[config.mk]
export PLATFORM = asap7
export DESIGN_NAME = reg_file_param_flat
export DESIGN_NICKNAME = d
export VERILOG_FILES = /design/src/rtl/reg_file_pkg.sv /design/src/rtl/reg_file_param_if.sv /design/src/rtl/reg_file_clear_fsm.sv /design/src/rtl/reg_file_param.sv /design/src/flat_wrapper.sv
export SDC_FILE = /design/constraint.sdc
export NUM_CORES = 1
export LEC_CHECK = 0
export ABC_AREA = 1
export BUFFER_PORTS_ARGS = -buffer_cell BUFx4_ASAP7_75t_R
export CAP_MARGIN = 10
export CORE_ASPECT_RATIO = 0.7
export CORE_MARGIN = 1
export CORE_UTILIZATION = 45
export CORNER = TC
export CTS_CLUSTER_DIAMETER = 25
export DETAILED_ROUTE_END_ITERATION = 10
export SETUP_SLACK_MARGIN = 50.0
export SKIP_LAST_GASP = 1
export SLEW_MARGIN = 20
export SYNTH_ARGS = -nofsm -noshare
export SYNTH_HDL_FRONTEND = slang
export SYNTH_HIERARCHICAL = 1
export SYNTH_MINIMUM_KEEP_SIZE = 0
export SYNTH_SLANG_ARGS = --single-unit
[constraint.sdc]
# times in ps, capacitances in fF
create_clock -name CLK -period 323 [get_ports CLK]
set_clock_uncertainty 5 [all_clocks]
set_input_delay 48.45 -clock CLK [delete_from_list [all_inputs] [get_ports CLK]]
set_output_delay 48.45 -clock CLK [all_outputs]
set_load 0.5 [all_outputs]
[src/rtl/reg_file_pkg.sv]
// Shared types and constants for the parameterised CPU register file.
// Imported by the interface, the clear FSM and the top level.
package reg_file_pkg;

  localparam int unsigned DEF_DATA_WIDTH = 8;
  localparam int unsigned DEF_ADDR_WIDTH = 3;

  // READ_LATENCY encodings
  localparam int unsigned READ_LAT_COMB = 0;
  localparam int unsigned READ_LAT_REG  = 1;

  typedef logic [0:0] state_t;
  localparam state_t IDLE  = 1'b0;
  localparam state_t SWEEP = 1'b1;

endpackage

[src/rtl/reg_file_param_if.sv]
// Write/read/clear bus of the register file; the datapath is the master, the file the slave.
interface reg_file_param_if
  import reg_file_pkg::*;
#(
  parameter int unsigned DATA_WIDTH = DEF_DATA_WIDTH,
  parameter int unsigned ADDR_WIDTH = DEF_ADDR_WIDTH
);
  logic [DATA_WIDTH-1:0] IN;
  logic [ADDR_WIDTH-1:0] INADDRESS;
  logic                  WRITE;
  logic [ADDR_WIDTH-1:0] OUT1ADDRESS;
  logic [ADDR_WIDTH-1:0] OUT2ADDRESS;
  logic [DATA_WIDTH-1:0] OUT1;
  logic [DATA_WIDTH-1:0] OUT2;
  logic                  CLEAR;
  logic                  BUSY;

  modport master (
    output IN, INADDRESS, WRITE, OUT1ADDRESS, OUT2ADDRESS, CLEAR,
    input  OUT1, OUT2, BUSY
  );

  modport slave (
    input  IN, INADDRESS, WRITE, OUT1ADDRESS, OUT2ADDRESS, CLEAR,
    output OUT1, OUT2, BUSY
  );
endinterface

[src/rtl/reg_file_clear_fsm.sv]
// Soft-clear sequencer: walks the sweep index over every entry, one per cycle,
// holding BUSY for exactly DEPTH cycles after a CLEAR is taken in IDLE.
module reg_file_clear_fsm
  import reg_file_pkg::*;
#(
  parameter int unsigned ADDR_WIDTH = DEF_ADDR_WIDTH
) (
  input  logic                  CLK,
  input  logic                  RESET,
  input  logic                  CLEAR,
  output logic                  BUSY,
  output logic                  sweep_en,
  output logic [ADDR_WIDTH-1:0] sweep_idx
);
  localparam int unsigned DEPTH = 2 ** ADDR_WIDTH;
  localparam logic [ADDR_WIDTH-1:0] LastIdx = ADDR_WIDTH'(DEPTH - 1);

  state_t                state_q, state_d;
  logic [ADDR_WIDTH-1:0] idx_q, idx_d;

  always_comb begin
    state_d = state_q;
    idx_d   = idx_q;
    case (state_q)
      IDLE: begin
        if (CLEAR) begin
          state_d = SWEEP;
          idx_d   = '0;
        end
      end
      SWEEP: begin
        // CLEAR is deliberately not looked at here: a repeat request never extends the sweep.
        if (idx_q == LastIdx) begin
          state_d = IDLE;
          idx_d   = '0;
        end else begin
          idx_d = idx_q + 1'b1;
        end
      end
      default: begin
        state_d = IDLE;
        idx_d   = '0;
      end
    endcase
  end

  always_ff @(posedge CLK) begin
    if (!RESET) begin
      state_q <= IDLE;
      idx_q   <= '0;
    end else begin
      state_q <= state_d;
      idx_q   <= idx_d;
    end
  end

  assign BUSY      = (state_q == SWEEP);
  assign sweep_en  = BUSY;
  assign sweep_idx = idx_q;
endmodule

[src/rtl/reg_file_param.sv]
// Two-read/one-write CPU register file with optional zero register, write-first bypass,
// registered-read mode and a multi-cycle soft clear.
module reg_file_param
  import reg_file_pkg::*;
#(
  parameter int unsigned DATA_WIDTH   = DEF_DATA_WIDTH,
  parameter int unsigned ADDR_WIDTH   = DEF_ADDR_WIDTH,
  parameter int unsigned READ_LATENCY = READ_LAT_COMB,
  parameter bit          BYPASS       = 1'b1,
  parameter bit          ZERO_REG     = 1'b0
) (
  input logic             CLK,
  input logic             RESET,
  reg_file_param_if.slave bus
);
  localparam int unsigned DEPTH = 2 ** ADDR_WIDTH;

  logic                  busy;
  logic                  sweep_en;
  logic [ADDR_WIDTH-1:0] sweep_idx;

  reg_file_clear_fsm #(
    .ADDR_WIDTH (ADDR_WIDTH)
  ) u_clear_fsm (
    .CLK       (CLK),
    .RESET     (RESET),
    .CLEAR     (bus.CLEAR),
    .BUSY      (busy),
    .sweep_en  (sweep_en),
    .sweep_idx (sweep_idx)
  );

  assign bus.BUSY = busy;

  logic write_acc;
  assign write_acc = RESET & bus.WRITE & ~busy & ~(ZERO_REG & (bus.INADDRESS == '0));

  logic [DATA_WIDTH-1:0] mem_q [DEPTH];
  logic [DATA_WIDTH-1:0] mem_d [DEPTH];

  // Writes are blocked while sweeping, so the two updates never target the same cycle.
  always_comb begin
    mem_d = mem_q;
    if (sweep_en) mem_d[sweep_idx] = '0;
    if (write_acc) mem_d[bus.INADDRESS] = bus.IN;
  end

  always_ff @(posedge CLK) begin
    if (!RESET) begin
      for (int i = 0; i < DEPTH; i++) mem_q[i] <= '0;
    end else begin
      mem_q <= mem_d;
    end
  end

  logic [ADDR_WIDTH-1:0] rd_addr [2];
  logic [DATA_WIDTH-1:0] rd_data [2];

  assign rd_addr[0] = bus.OUT1ADDRESS;
  assign rd_addr[1] = bus.OUT2ADDRESS;

  always_comb begin
    rd_data = '{default: '0};
    for (int p = 0; p < 2; p++) begin
      if (ZERO_REG && (rd_addr[p] == '0)) begin
        rd_data[p] = '0;
      end else if (BYPASS && write_acc && (rd_addr[p] == bus.INADDRESS)) begin
        rd_data[p] = bus.IN;
      end else begin
        rd_data[p] = mem_q[rd_addr[p]];
      end
    end
  end

  if (READ_LATENCY == READ_LAT_REG) begin : g_reg_rd
    logic [DATA_WIDTH-1:0] out1_q, out1_d;
    logic [DATA_WIDTH-1:0] out2_q, out2_d;

    always_comb begin
      out1_d = rd_data[0];
      out2_d = rd_data[1];
    end

    always_ff @(posedge CLK) begin
      if (!RESET) begin
        out1_q <= '0;
        out2_q <= '0;
      end else begin
        out1_q <= out1_d;
        out2_q <= out2_d;
      end
    end

    assign bus.OUT1 = out1_q;
    assign bus.OUT2 = out2_q;
  end else begin : g_comb_rd
    assign bus.OUT1 = rd_data[0];
    assign bus.OUT2 = rd_data[1];
  end
endmodule

[src/flat_wrapper.sv]
// flat-port wrapper written by rule: the top's interface ports become plain ports
module reg_file_param_flat import reg_file_pkg::*;
#(
  parameter int unsigned DATA_WIDTH   = DEF_DATA_WIDTH,
  parameter int unsigned ADDR_WIDTH   = DEF_ADDR_WIDTH,
  parameter int unsigned READ_LATENCY = READ_LAT_COMB,
  parameter bit          BYPASS       = 1'b1,
  parameter bit          ZERO_REG     = 1'b0
)
  (CLK, RESET, bus_IN, bus_INADDRESS, bus_WRITE, bus_OUT1ADDRESS, bus_OUT2ADDRESS, bus_CLEAR, bus_OUT1, bus_OUT2, bus_BUSY);
  reg_file_param_if #(.DATA_WIDTH(DATA_WIDTH), .ADDR_WIDTH(ADDR_WIDTH)) bus_i ();
  input logic CLK;
  input logic RESET;
  input wire logic [$bits(bus_i.IN)-1:0] bus_IN;
  input wire logic [$bits(bus_i.INADDRESS)-1:0] bus_INADDRESS;
  input wire logic [$bits(bus_i.WRITE)-1:0] bus_WRITE;
  input wire logic [$bits(bus_i.OUT1ADDRESS)-1:0] bus_OUT1ADDRESS;
  input wire logic [$bits(bus_i.OUT2ADDRESS)-1:0] bus_OUT2ADDRESS;
  input wire logic [$bits(bus_i.CLEAR)-1:0] bus_CLEAR;
  output wire logic [$bits(bus_i.OUT1)-1:0] bus_OUT1;
  output wire logic [$bits(bus_i.OUT2)-1:0] bus_OUT2;
  output wire logic [$bits(bus_i.BUSY)-1:0] bus_BUSY;
  assign bus_i.IN = bus_IN;
  assign bus_i.INADDRESS = bus_INADDRESS;
  assign bus_i.WRITE = bus_WRITE;
  assign bus_i.OUT1ADDRESS = bus_OUT1ADDRESS;
  assign bus_i.OUT2ADDRESS = bus_OUT2ADDRESS;
  assign bus_i.CLEAR = bus_CLEAR;
  assign bus_OUT1 = bus_i.OUT1;
  assign bus_OUT2 = bus_i.OUT2;
  assign bus_BUSY = bus_i.BUSY;
  reg_file_param #(.DATA_WIDTH(DATA_WIDTH), .ADDR_WIDTH(ADDR_WIDTH), .READ_LATENCY(READ_LATENCY), .BYPASS(BYPASS), .ZERO_REG(ZERO_REG)) u_core (.CLK(CLK), .RESET(RESET), .bus(bus_i));
endmodule
==> results of run 1 <==
## cell usage after synthesis (2+ instances only)
master and number:
AOI21x1 187, NOR2x1 36, OR4x1 64, BUFx2 30
NAND2x2 6, DFFHQNx1 68, INVx4 3, AO21x1 42
BUFx12f 2, BUFx3 20, XOR2x2 6, BUFx6f 12
BUFx4f 5, INVx3 3, OAI21x1 106, AND2x4 4
NOR2x2 7, NAND2x1 75, INVx2 7, INVx1 31
## path summary, 6_finish.rpt
kind                                      startpoint                                      endpoint  slack [ps]  depth (start not counted)
hold / removal                                 RESET  u_core/u_clear_fsm/sweep_idx[2]$_SDFFE_PN0P_           9                          3
setup reg to reg  u_core/u_clear_fsm/BUSY$_SDFF_PN0_                   u_core/mem_q[39]$_SDFF_PN0_          20                         12
setup / recovery  u_core/u_clear_fsm/BUSY$_SDFF_PN0_                                   bus_OUT1[5]         -31                          8
hold reg to reg          u_core/mem_q[30]$_SDFF_PN0_                   u_core/mem_q[30]$_SDFF_PN0_          63                          3
## what timing repair did
item                       4_1_cts  5_1_grt
pin swaps                       14       17
cloned                           3        4
resized for setup               32       26
setup buffers                    6        5
setup endpoints to repair       79       80
## layer usage
metal | part of all wire | global-route usage
M2 | 0.43 | 0.312
M5 | 0.0085 | 0.0124
M4 | 0.15 | 0.0618
M7 | 0 | 0
M6 | 0 | 0
M3 | 0.42 | 0.193
## metrics by stage
stage               std cells  utilization  power [mW]  setup slack [ps]
finish                    835        0.513       0.649             -30.5
global route              835        0.513       0.664             -43.0
CTS                       826        0.501       0.641             -36.4
detailed placement        801        0.479       0.434              13.5
global placement          801        0.479       0.433              18.1
floorplan                 722            -       0.400              55.1
## flip-flops by register name (all words and copies together) (netlist names)
name,flops
u_core/u_clear_fsm/BUSY,1
u_core/mem_q,64
u_core/u_clear_fsm/sweep_idx,3
## report_power, final
part	switching, mW	internal [mW]	total (mW)
logic	0.117	0.0655	0.182
clock network	0.108	0.102	0.210
registers	0.00416	0.252	0.256
## layout make-up
class	instances	area (sq um)
inverter	45	2.45
tap	84	2.45
multi-input combinational	539	59.3
timing repair buffer	80	10.2
clock inverter	5	0.671
timing repair inverter	3	0.350
clock buffer	11	1.56
sequential	68	19.8
fill	971	91.8
## critical path: stages (launching register included)
cell and delay (ps):
DFFHQNx2 74, INVx6 13, INVx4 8, NAND3x2 23, NOR2x2 22, AND2x6 36
NAND2x2 16, OAI21x1 14, BUFx4f 19
## cells in the final DEF, fill, tap and decap left out, drive strengths merged
| cell type | count |
|---|---|
| AND2 | 5 |
| AOI21 | 187 |
| INV | 52 |
| CKINVDC | 1 |
| XOR2 | 6 |
| AO21 | 42 |
| OR4 | 64 |
| NOR2 | 43 |
| OR2 | 1 |
| NOR3 | 2 |
| OAI21 | 106 |
| NAND2 | 81 |
| DFFHQN | 68 |
| BUF | 91 |
| OA21 | 1 |
| NAND3 | 1 |
## kinds of logic (layout without fill, tap and decap cells)
group           Yosys count  count (layout)  share of synthesized area
simple gates            197             197                      0.224
flops                    68              68                      0.226
buf+inv                 115             144                      0.106
compound gates          336             336                      0.433
xor+xnor                  6               6                     0.0110
==> impl_metrics.tcl, run 1 <==
set metrics [dict create \
    critPathMaxFanout 8 \
    final_cell_area_sq_um 96.8 \
    fp.coreArea_sq_um 189 \
    clock_latency_ps 66 \
    num_io_pins 38 \
    cp_data_arrival_time_ps 300 \
    fin_crit_ps 354 \
    wl_m3_um 1030 \
    synth_cells 722 \
    dr_total_vias 7100 \
    die_x_um 18.7 \
    avgSynthCellArea_sq_um 0.121 \
    rows 42 \
    maxSlewViolCount 0 \
    drc 0 \
    hpwlAfterDp_um 1710 \
    drt-initial-drc-count 124 \
    track_usage 0.118 \
    htreeDepth 3 \
    vias_per_cell 8.50 \
    place_area_sq_um 90.3 \
    synth.top_cells.by_area "AOI21x1, DFFHQNx1, OAI21x1" \
    overflow 0 \
    setup.worst_path.start_class "flip-flop" \
    status "complete, but fails checks" \
    ys_seq_area_frac 0.226 \
    p_per_area_mw_per_mm2 6700 \
    synth.distinct_cells 28 \
    synthArstFlopShare 0 \
    ir_worst_vdd_v 0.00315 \
    maxSlewHeadroom 0.470 \
    io_buffers 37 \
    ys.flop_type "DFFHQNx1" \
    synthesis.area_sq_um 87.6 \
    clock_sinks 68 \
    wire_per_inst_um 2.95 \
    cts-root-buf "BUFx4" \
    die_area_sq_um 255 \
    rsz0062_at_grt "true" \
    drt-m2-wl_um 1050 \
    antenna_cells 0 \
    fp.dieH_um 13.7 \
    wl_um 2460 \
    place_congestion 0.595 \
    ys_ff_latch 68 \
    min-delay-path-class "primary input to flip-flop" \
    drive_gt1_frac 0.205 \
    grt_pass1_wl_um 3630 \
    ys.warnings.count 34 \
    syn2layout_area_growth_pct 10.5 \
    setup_tns_ps -451 \
    p_leak_nw 85.7 \
    yosys.area.top_type_share 0.249 \
    cts_buffer_depth 2 \
    clk_pin_slew_worst_paths_ps 25 \
    hold_violations 0 \
    fin_nets 767 \
    grt_max_degree 45 \
    crit_path_end_kind "output pin" \
    initial_utilization 0.465 \
    maxCapViolCount 0 \
    hold-worst-slack_ps 9.03 \
    firstDrtPassIters 4 \
    synth_fp_nets 743 \
    period_share 1.09 \
    final-setup-viol-count 16 \
    worst_pin_slew_ps 170 \
    wl_m4_um 358 \
    violations "negative setup slack" \
    cts_tree "built" \
    cts_buffers 9 \
    fmax_mhz 2830 \
    hold_buffers 0 \
    synth_area_leader_cell "AOI21x1" \
    grt_pass1_vias 6063 \
    critPathKind "flip-flop to output pin" \
    ant_nets 0 \
    fin_ws_ps -30.5 \
    worstPathRequired_ps 270 \
]
(Power assumes the default switching activity.)
==> run 2: changes to the inputs <==
- CELL_PAD_IN_SITES_DETAIL_PLACEMENT: unset -> 1
- CELL_PAD_IN_SITES_GLOBAL_PLACEMENT: unset -> 2
- CORE_UTILIZATION: 45 -> 41
- PLACE_DENSITY_LB_ADDON: unset -> 0.1
==> impl_metrics.tcl, run 2 (synthesized netlist as in run 1, its figures left out) <==
set metrics [dict create \
    final-setup-viol-count 16 \
    cts_buffer_depth 2 \
    syn2layout_area_growth_pct 12.6 \
    clk_pin_slew_worst_paths_ps 24 \
    place_congestion 0.575 \
    clock_latency_ps 65 \
    ant_nets 0 \
    wl_um 2670 \
    max_stage_delay_ps 74 \
    wl_m3_um 1140 \
    hold_violations 0 \
    overflow 0 \
    p_leak_nw 88.6 \
    worst_pin_slew_ps 168 \
    fin_crit_ps 351 \
    wl_m4_um 233 \
    die_x_um 19.5 \
    setup.worst_path.start_class "flip-flop" \
    rows 45 \
    die_area_sq_um 277 \
    regMostFlops "u_core/mem_q" \
    worstPathRequired_ps 270 \
    drt-m2-wl_um 1270 \
    fp.dieH_um 14.2 \
    antenna_cells 0 \
    min-delay-path-class "primary input to flip-flop" \
    largest_reg_flops 64 \
    critPathMaxFanout 8 \
    fin_nets 775 \
    hpwlAfterDp_um 1910 \
    critPathKind "flip-flop to output pin" \
    layout_commonest_cell "AOI21x1" \
    setup_tns_ps -425 \
    path_cells "INVx6 -> INVx4 -> NAND3x2 -> NOR2x2 -> AND2x6 -> NAND2x2 -> OAI21x1 -> BUFx4f" \
    place_ws_ps 23.4 \
    fp.coreArea_sq_um 212 \
    cp_top_family "simple AND/OR/NAND/NOR gates" \
    p_per_area_mw_per_mm2 6440 \
    grt_pass1_vias 6257 \
    final_cell_mix "AOI21x1, OAI21x1, DFFHQNx1" \
    wire_per_inst_um 3.15 \
    cts_buffers 9 \
    fmax_mhz 2850 \
    cts-root-buf "BUFx4" \
    drive_gt1_frac 0.224 \
    period_share 1.09 \
    maxSlewHeadroom 0.475 \
    status "complete, but fails checks" \
    track_usage 0.116 \
    io_buffers 37 \
    crit_path_end_kind "output pin" \
    cts_tree "built" \
    violations "negative setup slack" \
    initial_utilization 0.414 \
    drt-initial-drc-count 119 \
    num_io_pins 38 \
    htreeDepth 3 \
    grt_pass1_wl_um 3860 \
    critPathBufInv 3 \
    ir_worst_vdd_v 0.00190 \
    rsz0062_at_grt "true" \
    maxSlewViolCount 0 \
    dr_total_vias 7159 \
    cp_data_arrival_time_ps 298 \
    vias_per_cell 8.43 \
    fin_ws_ps -28.3 \
    drc 0 \
    maxCapViolCount 0 \
    clock_sinks 68 \
    firstDrtPassIters 4 \
    slowest_stage "DFFHQNx2" \
    grt_max_degree 33 \
]
-- run 2: cell types whose count changed in the layout (fill, tap and decap cells not counted), moves of 3 or more --
cell	delta
NAND2x2	+7
BUFx4f	+7
BUFx6f	+3
NAND2x1	-7
BUFx4	-6
-- run 2: final timing paths --
kind | cells after the start | slack, ps | endpoint | from
max | 8 | -28 | bus_OUT1[4] | u_core/u_clear_fsm/BUSY$_SDFF_PN0_
min | 3 | 10 | u_core/u_clear_fsm/sweep_idx[2]$_SDFFE_PN0P_ | RESET
max reg2reg | 10 | 29 | u_core/mem_q[50]$_SDFF_PN0_ | u_core/u_clear_fsm/BUSY$_SDFF_PN0_
min reg2reg | 3 | 63 | u_core/mem_q[29]$_SDFF_PN0_ | u_core/mem_q[29]$_SDFF_PN0_
-- run 2: per-layer routing --
| metal | vias up | global-route usage | share of wire |
|---|---|---|---|
| M1 | 2583 | - | - |
| M2 | 4133 | 0.316 | 0.48 |
| M3 | 415 | 0.202 | 0.43 |
| M4 | 28 | 0.0298 | 0.087 |
| M5 | 0 | 0.0142 | 0.0079 |
| M6 | 0 | 0 | 0 |
| M7 | - | 0 | 0 |
-- run 2: area by class of cell --
class / count / area, sq um
clock buffers: 11 / 1.33
clock inverters: 5 / 0.700
fillers: 1376 / 113
inverters: 45 / 2.45
multi-input cells: 539 / 59.9
flip-flops and latches: 68 / 19.8
well taps: 90 / 2.62
repair buffers: 88 / 11.5
repair inverters: 3 / 0.350
-- run 2: through the flow --
step	area, sq um	total power, mW	cells	hold slack [ps]	utilization
after floorplan	87.7	0.400	722	45.3	-
after global placement	90.9	0.436	811	62.6	0.429
after detailed placement	90.9	0.437	811	64.0	0.429
after CTS	96.1	0.630	840	7.30	0.453
after global routing	98.7	0.655	849	6.11	0.466
final	98.7	0.636	849	10.5	0.466
-- run 2: timing repair --
action / CTS / global route
endpoints found under the setup margin: 56 / 80
resized for setup: 44 / 35
hold endpoints to repair: 0 / 0
setup buffers: 9 / 4
gates cloned: 4 / 5
pin swaps: 13 / 32
hold buffers: 0 / 0
-- run 2: report_power, final --
group          leakage, nW  switching [mW]  internal, mW
logic                 71.3           0.119        0.0695
clock network         2.29           0.105        0.0852
registers             15.0         0.00441         0.252
total                 88.6           0.229         0.407
-- run 2: worst register-to-register path, stage delays in order, from the launching register on --
cell and delay (ps):
DFFHQNx2 70, INVx6 12, INVx4 9, NAND3x2 16
BUFx3 27, BUFx6f 17, BUFx12f 18, BUFx3 23
BUFx4 34, OR4x1 38, AOI21x1 13
